**config.mk**
```make
export PLATFORM = ihp-sg13g2
export DESIGN_NAME = video_timing_gen
export DESIGN_NICKNAME = d
export VERILOG_FILES = /design/src/rtl/video_timing_pkg.sv /design/src/rtl/timing_axis_counter.sv /design/src/rtl/video_timing_gen.sv
export SDC_FILE = /design/constraint.sdc
export NUM_CORES = 1
export LEC_CHECK = 0
export CELL_PAD_IN_SITES_DETAIL_PLACEMENT = 0
export CELL_PAD_IN_SITES_GLOBAL_PLACEMENT = 2
export CORE_MARGIN = 24
export CORE_UTILIZATION = 30
export CTS_CLUSTER_SIZE = 4
export DETAILED_ROUTE_END_ITERATION = 10
export DONT_BUFFER_PORTS = 1
export HOLD_SLACK_MARGIN = 0.06
export MAX_ROUTING_LAYER = Metal4
export PLACE_DENSITY_LB_ADDON = 0.25
export SLEW_MARGIN = 10
export SYNTH_ARGS = -nofsm -noshare
export SYNTH_HDL_FRONTEND = slang
export SYNTH_SLANG_ARGS = --single-unit
```
**constraint.sdc**
```tcl
create_clock -name i_clk -period 1.7 [get_ports i_clk]
set_input_delay 0.255 -clock i_clk [delete_from_list [all_inputs] [get_ports i_clk]]
set_output_delay 0.255 -clock i_clk [all_outputs]
set_load 0.1 [all_outputs]
```
**src/rtl/video_timing_pkg.sv**
```systemverilog
// Shared raster timing constants for the 1280x720@60 display path.
// The sprite renderers and the output mixer import the same constants so that
// every block agrees on the coordinate width and the line/frame geometry.
package video_timing_pkg;

   // Width of the pixel coordinates and of the frame counter.
   localparam int COORD_W = 16;

   // Horizontal timing, in pixels: active, front porch, sync, back porch.
   localparam int H_ACTIVE = 1280;
   localparam int H_FP     = 110;
   localparam int H_SYNC   = 40;
   localparam int H_BP     = 220;

   // Vertical timing, in lines: active, front porch, sync, back porch.
   localparam int V_ACTIVE = 720;
   localparam int V_FP     = 5;
   localparam int V_SYNC   = 5;
   localparam int V_BP     = 20;

   // Full line length (1650) and full frame height (750).
   localparam int H_TOTAL = H_ACTIVE + H_FP + H_SYNC + H_BP;
   localparam int V_TOTAL = V_ACTIVE + V_FP + V_SYNC + V_BP;

   // True when lo <= pos < lo+len.
   function automatic logic in_window(input logic [COORD_W-1:0] pos,
                                      input int lo, input int len);
      int p;
      p = int'(pos);
      return (p >= lo) && (p < (lo + len));
   endfunction

endpackage

```
**src/rtl/timing_axis_counter.sv**
```systemverilog
// One raster axis: a wrap counter 0..TOTAL-1 with a count enable.
// Ports:
//   clk, rst_n  - clock, asynchronous active-low reset
//   en          - advance by one position on this edge
//   cnt         - current position (registered); resets to TOTAL-1 so the
//                 first enabled edge lands on 0
//   wrap        - this edge moves the counter from TOTAL-1 back to 0
//   active_nxt  - the position being entered is inside the active window
//   sync_nxt    - the position being entered is inside the sync window
// The window decodes look at the next value, so a register fed from them
// lines up with cnt after the same edge.
module timing_axis_counter
   import video_timing_pkg::*;
#(
   parameter int TOTAL      = H_TOTAL,
   parameter int ACTIVE     = H_ACTIVE,
   parameter int SYNC_START = H_ACTIVE + H_FP,
   parameter int SYNC_LEN   = H_SYNC
) (
   input  logic               clk,
   input  logic               rst_n,
   input  logic               en,
   output logic [COORD_W-1:0] cnt,
   output logic               wrap,
   output logic               active_nxt,
   output logic               sync_nxt
);

   localparam logic [COORD_W-1:0] LAST = COORD_W'(TOTAL - 1);

   logic [COORD_W-1:0] cnt_r;
   logic [COORD_W-1:0] nxt_s;
   logic               wrap_s;

   // Next position: hold, step, or wrap at the terminal count.
   always_comb begin
      nxt_s  = cnt_r;
      wrap_s = 1'b0;
      if (en) begin
         if (cnt_r == LAST) begin
            nxt_s  = COORD_W'(0);
            wrap_s = 1'b1;
         end else begin
            nxt_s  = cnt_r + COORD_W'(1);
         end
      end else begin
         nxt_s = cnt_r;
      end
   end

   // Position register.
   always_ff @(posedge clk or negedge rst_n) begin
      if (!rst_n) begin
         cnt_r <= LAST;
      end else begin
         cnt_r <= nxt_s;
      end
   end

   assign cnt        = cnt_r;
   assign wrap       = wrap_s;
   assign active_nxt = in_window(nxt_s, 0, ACTIVE);
   assign sync_nxt   = in_window(nxt_s, SYNC_START, SYNC_LEN);

endmodule

```
**src/rtl/video_timing_gen.sv**
```systemverilog
// Pixel-rate raster timing generator (default 1280x720@60).
// Ports:
//   i_clk, i_rst_n  - pixel clock, asynchronous active-low reset
//   i_ce            - pixel advance enable
//   o_x, o_y        - current raster position
//   o_de            - position is inside the visible area
//   o_h_sync        - horizontal sync, active level H_SYNC_POL
//   o_v_sync        - vertical sync, active level V_SYNC_POL (whole lines)
//   o_line_start    - one-clock strobe on entering x=0
//   o_frame_start   - one-clock strobe on entering (0,0)
//   o_frame_cnt     - completed frames, wraps modulo 2^16
// All outputs are flops loaded from next-state decodes, so they always
// describe the same (o_x,o_y).
module video_timing_gen
   import video_timing_pkg::*;
#(
   parameter int H_ACTIVE   = video_timing_pkg::H_ACTIVE,
   parameter int H_FP       = video_timing_pkg::H_FP,
   parameter int H_SYNC     = video_timing_pkg::H_SYNC,
   parameter int H_BP       = video_timing_pkg::H_BP,
   parameter int V_ACTIVE   = video_timing_pkg::V_ACTIVE,
   parameter int V_FP       = video_timing_pkg::V_FP,
   parameter int V_SYNC     = video_timing_pkg::V_SYNC,
   parameter int V_BP       = video_timing_pkg::V_BP,
   parameter bit H_SYNC_POL = 1'b1,
   parameter bit V_SYNC_POL = 1'b1
) (
   input  logic               i_clk,
   input  logic               i_rst_n,
   input  logic               i_ce,
   output logic [COORD_W-1:0] o_x,
   output logic [COORD_W-1:0] o_y,
   output logic               o_de,
   output logic               o_h_sync,
   output logic               o_v_sync,
   output logic               o_line_start,
   output logic               o_frame_start,
   output logic [COORD_W-1:0] o_frame_cnt
);

   localparam int H_LEN = H_ACTIVE + H_FP + H_SYNC + H_BP;
   localparam int V_LEN = V_ACTIVE + V_FP + V_SYNC + V_BP;

   if ((H_LEN > 65535) || (V_LEN > 65535)) begin : g_bad_total
      $error("video_timing_gen: line or frame total exceeds 65535");
   end
   if ((H_FP == 0) || (H_SYNC == 0) || (H_BP == 0) ||
       (V_FP == 0) || (V_SYNC == 0) || (V_BP == 0)) begin : g_bad_zero
      $error("video_timing_gen: porch and sync widths must be non-zero");
   end

   logic h_wrap_s, h_active_s, h_sync_s;
   logic v_wrap_s, v_active_s, v_sync_s;

   logic               de_r;
   logic               h_sync_r;
   logic               v_sync_r;
   logic               line_start_r;
   logic               frame_start_r;
   logic [COORD_W-1:0] frame_cnt_r;
   logic               started_r;

   timing_axis_counter #(
      .TOTAL      (H_LEN),
      .ACTIVE     (H_ACTIVE),
      .SYNC_START (H_ACTIVE + H_FP),
      .SYNC_LEN   (H_SYNC)
   ) u_h_axis (
      .clk        (i_clk),
      .rst_n      (i_rst_n),
      .en         (i_ce),
      .cnt        (o_x),
      .wrap       (h_wrap_s),
      .active_nxt (h_active_s),
      .sync_nxt   (h_sync_s)
   );

   // The vertical axis steps only on the edge that ends a line.
   timing_axis_counter #(
      .TOTAL      (V_LEN),
      .ACTIVE     (V_ACTIVE),
      .SYNC_START (V_ACTIVE + V_FP),
      .SYNC_LEN   (V_SYNC)
   ) u_v_axis (
      .clk        (i_clk),
      .rst_n      (i_rst_n),
      .en         (h_wrap_s),
      .cnt        (o_y),
      .wrap       (v_wrap_s),
      .active_nxt (v_active_s),
      .sync_nxt   (v_sync_s)
   );

   // Output flops. The reset position is the last pixel of the last line,
   // so the first enabled edge is an ordinary wrap into (0,0); started_r
   // keeps that first entry from being counted as a completed frame.
   always_ff @(posedge i_clk or negedge i_rst_n) begin
      if (!i_rst_n) begin
         de_r          <= 1'b0;
         h_sync_r      <= ~H_SYNC_POL;
         v_sync_r      <= ~V_SYNC_POL;
         line_start_r  <= 1'b0;
         frame_start_r <= 1'b0;
         frame_cnt_r   <= COORD_W'(0);
         started_r     <= 1'b0;
      end else begin
         de_r          <= h_active_s & v_active_s;
         h_sync_r      <= h_sync_s ? H_SYNC_POL : ~H_SYNC_POL;
         v_sync_r      <= v_sync_s ? V_SYNC_POL : ~V_SYNC_POL;
         line_start_r  <= h_wrap_s;
         frame_start_r <= h_wrap_s & v_wrap_s;
         started_r     <= started_r | i_ce;
         if (h_wrap_s & v_wrap_s & started_r) begin
            frame_cnt_r <= frame_cnt_r + COORD_W'(1);
         end else begin
            frame_cnt_r <= frame_cnt_r;
         end
      end
   end

   assign o_de          = de_r;
   assign o_h_sync      = h_sync_r;
   assign o_v_sync      = v_sync_r;
   assign o_line_start  = line_start_r;
   assign o_frame_start = frame_start_r;
   assign o_frame_cnt   = frame_cnt_r;

endmodule

```
==> run metrics, run 1 <==
minimum clock period roughly 1.5 ns; gr usage total 6.26%; ratio of cells with drive above 1 in the final layout roughly 7.6%; clk sink count 54; Seq cells post-synth 54; Int Pwr 0.00216 W; final critical-path share of the clock period between 80% and 90%; via count slightly above 2,000; final hold viol count 0; height of the die between 150 and 200 um; Final #Nets around 340; sequential share of power between 60% and 70%; Crit path max-delay family simple AND/OR/NAND/NOR gates; Avg WL per Cell a little under 30 um; vias in the first global route about 2,200; Final Setup Violations 0; Pwr Density approximately 540 mW/mm2; Logic pwr share approximately 19%; initial core utilization about a third; ranking of synthesized cells by area dfrbpq_1 55%, xnor2_1 9.3%, nand2_1 3.7%; area leader, netlist dfrbpq_1; Max VDD drop about 3800 uV; Gate Count Post-Synth 266; Critical Path AT about 1.6 ns; sequential fraction of the synthesis area 54.6%; CTS tree built; Worst slew margin 79.2%; First-pass DRT Iterations 4; Top FF cell, synth dfrbpq_1; htree depth 3; Leakage ~630 nW; Finished Layout Cells 340; # Taps 0; Hold WC Path Type input port to async pin; clock skew between 0.008 and 0.009 ns; Sw Share 26.9%; maximum clock path buffer count 2; placed cells about 320; Worst-path clk slew ~0.060 ns; # Max-Cap Violations 0; fmax approximately 0.66 GHz; worst-margin pin slew 0.522 ns; Buf+Inv Stages, Crit Path 2; Clock power frac 17.2%; CP Capture Type flop; total congestion overflow 0; number of buffers added on ports 0; slack of the critical path between 0.15 and 0.2 ns; RSZ-0062 raised after global routing false; GPL Wtd Cong between 0.6 and 0.7; ANT nets after route 0; Data required, critical path about 1.8 ns; mapped cell area 0.00484 mm2; max-fanout violation count 0; worst skew pair latency 0.24 ns; first-pass GRT wire length 15.4 mm; Startpoint Class flop; DR DRC count 0; Routed WL 9.87 mm; Sw Pwr slightly below 0.0008 W; Die Width 175 um; Final Max Tran Viols 0; Crit Path Class flop to flop; crit path cell chain nor4_2 -> nand4_1 -> buf_2 -> nor4_2 -> buf_1 -> and2_1 -> nand4_1 -> xnor2_1; status finished, final reports clean; Synth top area share a little over half; largest net degree at the start of global routing 55; Syn Area/Cell approximately 18 um2; clock buffer count from CTS 9; Initial DRC Count 66; Std-Cell Rows 32; Layout area overhead 12.8%; net count after synthesis about 270; I/O Pins 56; Worst path slowest cell dfrbpq_1; Die Area between 0.03 and 0.04 mm2; Avg Vias per Cell between 6 and 7; n_diodes 0; core area between 0.015 and 0.02 mm2; DP HPWL about 7.7 mm; crit-path max FO 7; post-synth cell types 30; pre-CTS WS around 0.12 ns; warnings from Yosys 1; root buf cell buf_4; initial antenna violation count 0; max incr delay on CP 0.25 ns
==> layout by cell type, fill, tap and decap left out, types with 7 or more instances in the layout <==
cell	synthesis	final
xnor2_1	31	31
nor2_1	15	15
and4_1	7	7
nor3_1	10	10
nand2_1	25	25
nor4_1	9	8
and2_1	10	10
nand3_1	12	12
xor2_1	7	7
dfrbpq_2	0	8
nand4_1	9	9
dfrbpq_1	54	46
inv_1	22	24
a21oi_1	9	9
buf_1	1	62
buf_4	0	9
o21ai_1	9	9
==> cell usage after synthesis (4+ instances only) <==
cell type,n
and2_1,10
a21oi_1,9
nor3_1,10
nand2_1,25
dfrbpq_1,54
and4_1,7
and3_1,4
or2_1,5
or4_1,4
nand3_1,12
nor4_2,4
o21ai_1,9
inv_1,22
xor2_1,7
nand4_1,9
nor4_1,9
xnor2_1,31
nor2_1,15
nor2b_1,4
==> flip-flops by register name (all words and copies together), names as in the netlist <==
name           count
o_frame_start      1
started_r          1
u_v_axis.cnt      16
o_de               1
o_h_sync           1
o_line_start       1
u_h_axis.cnt      16
o_v_sync           1
o_frame_cnt       16
==> metrics by stage <==
| step | instance area, um2 | total power (W) | util (%) | setup TNS [ns] | hold slack, ns |
|---|---|---|---|---|---|
| floorplan | 4860 | 0.00236 | - | -0.0198 | 0.266 |
| global placement | 5250 | 0.00247 | 34.3 | 0 | 0.280 |
| detailed placement | 5250 | 0.00247 | 34.3 | 0 | 0.290 |
| CTS | 5430 | 0.00298 | 35.4 | 0 | 0.0818 |
| global route | 5460 | 0.00307 | 35.6 | 0 | 0.101 |
| finish | 5460 | 0.00295 | 35.6 | 0 | 0.126 |
==> final timing paths <==
path / startpoint / to / slack [ns] / cells after the start
hold / removal: i_rst_n / u_h_axis.cnt[13] / 0.13 / 0
min in group i_clk: i_ce / started_r / 0.13 / 1
hold reg to reg: u_h_axis.cnt[0] / u_h_axis.cnt[0] / 0.30 / 1
max in group asynchronous: i_rst_n / o_frame_cnt[7] / 1.53 / 0
setup / recovery: u_v_axis.cnt[3] / o_frame_cnt[3] / 0.18 / 8
setup reg to reg: u_v_axis.cnt[3] / o_frame_cnt[3] / 0.18 / 8
==> cell type report <==
| type | instances | area (um2) |
|---|---|---|
| Inverter | 22 | 120 |
| Sequential cell | 54 | 2660 |
| Timing Repair Buffer | 62 | 464 |
| Fill cell | 1019 | 9870 |
| Multi-Input combinational cell | 187 | 2050 |
| Clock inverter | 2 | 10.9 |
| Clock buffer | 13 | 160 |
==> kinds of logic after synthesis <==
| logic type | synth area share (%) |
|---|---|
| AOI/OAI and AO/OA | 4.65 |
| DFF | 54.6 |
| muxes | 0.375 |
| and+or+nand+nor | 25.6 |
| buffers and inverters | 3.30 |
| xor gates and xnor gates | 11.4 |
==> power by group through the flow <==
| stage | clock (W) | combinational (W) | sequential [W] |
|---|---|---|---|
| global placement | 0 | 0.000585 | 0.00188 |
| CTS | 0.000537 | 0.000581 | 0.00186 |
| floorplan | 0 | 0.000297 | 0.00206 |
| detailed placement | 0 | 0.000580 | 0.00189 |
| global route | 0.000585 | 0.000613 | 0.00187 |
| finish | 0.000508 | 0.000573 | 0.00187 |
==> what timing repair did <==
| action | CTS | global route |
|---|---|---|
| hold buffers | 0 | 1 |
| hold endpoints to repair | 0 | 1 |
| endpoints found under the setup margin | 0 | 1 |
| resized for setup | 0 | 1 |
| setup buffers | 0 | 1 |
==> per-layer routing <==
metal	vias up	wire length (um)	global-route usage, %
Metal5	-	0	-
Metal4	0	39	0
Metal3	14	4620	7.53
Metal2	938	5210	10.9
Metal1	1105	-	-
No activity file was read; power rests on OpenSTA's default activity.
==> run 2, diff against run 1 <==
--- a/config.mk
+++ b/config.mk
@@ -15,7 +15,8 @@
 export HOLD_SLACK_MARGIN = 0.06
 export MAX_ROUTING_LAYER = Metal4
 export PLACE_DENSITY_LB_ADDON = 0.25
-export SLEW_MARGIN = 10
+export RECOVER_POWER = 100
+export SLEW_MARGIN = 0
 export SYNTH_ARGS = -nofsm -noshare
 export SYNTH_HDL_FRONTEND = slang
 export SYNTH_SLANG_ARGS = --single-unit
==> run 2 against run 1 <==
Sequential power hardly changed. Sequential cell count stayed put. Cell count stayed put. Sequential share of layout area is 0.087 points lower. Largest power group unchanged. Count of clock-buffer cells in the layout stayed put. First-iteration DRC count is 1.5% lower. Highest routed layer unchanged. Register-to-register slack worse by 0.02 ns.
==> run metrics, run 2 (synthesis results as in run 1) <==
largest net degree at the start of global routing 55; Hold WC Path Type input port to async pin; final hold viol count 0; height of the die 175 um; Worst-path clk slew about 0.050 ns; gr usage total roughly 6.3%; final critical-path share of the clock period about nine tenths; Die Width between 150 and 200 um; clock buffer count from CTS 9; first-pass GRT wire length between 15 and 20 mm; storage element area ~0.0026 mm2; commonest non-fill, non-tap cell in the layout buf_1; slack of the critical path ~0.15 ns; First-pass DRT Iterations 4; Startpoint Class flop; Routed Metal3 length between 4 and 5 mm; core area ~0.015 mm2; Final Max Tran Viols 0; Worst slew margin 79.2%; minimum clock period between 1.5 and 2 ns; ANT nets after route 0; Tot Pwr 0.00294 W; placed cells between 300 and 400; DR DRC count 0; CP Capture Type flop; worst skew pair latency about 0.24 ns; Initial DRC Count 65; Finished Layout Cells 340; fmax between 0.6 and 0.7 GHz; Std-Cell Rows 32; Max VDD drop roughly 3800 uV; clk sink count between 50 and 60; Final Setup Violations 0; # fillers around 1,000; total congestion overflow 0; most frequent cells in the layout 64 x buf_1, 53 x dfrbpq_1, 31 x xnor2_1; Core Util, Final 35.5%; Routed WL around 9.9 mm; FF-to-FF path depth 8; root buf cell buf_4; Final #Nets 339; ratio of cells with drive above 1 in the final layout under 10%; status finished, final reports clean; RSZ-0062 raised after global routing false; htree depth 3; Die Area 0.0306 mm2; setup TNS 0 ns; # Taps 0; routed length on Metal4 about 39 um; Reg2Reg Capture Point o_frame_cnt[3]; Layout area overhead 12.5%; pre-CTS WS around 0.12 ns; Avg WL per Cell ~29 um; worst-margin pin slew 0.522 ns; Critical Path AT 1.66 ns; clock skew just under 0.009 ns; # Max-Cap Violations 0; r2r setup slk about 0.15 ns; number of buffers added on ports 0; max-fanout violation count 0; via count 2,052; Avg Vias per Cell a little over 6; Data required, critical path 1.81 ns; Crit Path Class flop to flop; Multi-input gate area 0.00205 mm2; initial core utilization between 30% and 40%; n_diodes 0; I/O Pins 56; initial antenna violation count 0; Metal2 WL roughly 5.2 mm; vias in the first global route ~2,200; DP HPWL 7.68 mm; CTS tree built; maximum clock path buffer count 2; Leakage 629 nW; crit-path max FO 7; GPL Wtd Cong 0.628; Pwr Density approximately 540 mW/mm2; FF-to-FF Start u_v_axis.cnt[1]
## run 2: cell types whose count changed in the layout (fill, tap and decap cells not counted)
cell,delta
dfrbpq_2,-7
dfrbpq_1,+7
buf_1,+2
buf_2,-2
## run 2: worst max path at each step
stage,end,depth (start not counted),start
2_1_floorplan,o_frame_cnt[15],7,u_v_axis.cnt[10]
3_3_place_gp,o_frame_cnt[3],7,u_v_axis.cnt[3]
3_5_place_dp,o_frame_cnt[3],7,u_v_axis.cnt[3]
4_1_cts,o_frame_cnt[3],7,u_v_axis.cnt[3]
5_1_grt,o_frame_cnt[3],8,u_v_axis.cnt[1]
6_report,o_frame_cnt[3],8,u_v_axis.cnt[1]
## run 2: cell type report
type / instances / share of cell area (%)
Clock buffer: 13 / 2.93
Clock inverter: 2 / 0.200
Inverter: 22 / 2.20
Multi-Input combinational cell: 187 / 37.6
Sequential cell: 54 / 48.6
Timing Repair Buffer: 62 / 8.46
## run 2: layer usage
metal,vias to the layer above,GRT usage (%),part of all wire [%]
Metal5,-,-,0
Metal2,933,10.9,53
Metal1,1105,-,-
Metal3,14,7.53,47
Metal4,0,0,0.40
## run 2: repair_timing
action	in CTS	in global routing
setup buffers	0	1
gates resized for setup	0	1
hold buffers	0	1
hold endpoints to repair	0	1
endpoints found under the setup margin	0	1
## run 2: through the flow
step / instance area (um2) / hold slack (ns)
2_1_floorplan: 4860 / 0.266
3_3_place_gp: 5250 / 0.280
3_5_place_dp: 5250 / 0.290
4_1_cts: 5430 / 0.0818
5_1_grt: 5450 / 0.101
6_report: 5450 / 0.126
## run 2: critical path, cell delays in order, from the launching register on
cell	delay, ns
dfrbpq_1	0.26
nor4_2	0.18
nand4_1	0.14
buf_2	0.12
nor4_2	0.12
buf_1	0.15
and2_1	0.18
nand4_1	0.15
xnor2_1	0.13
## run 2: power breakdown
part / internal [W] / switching (W)
clock: 0.000225 / 0.000281
combinational: 0.000118 / 0.000454
sequential: 0.00181 / 0.0000567
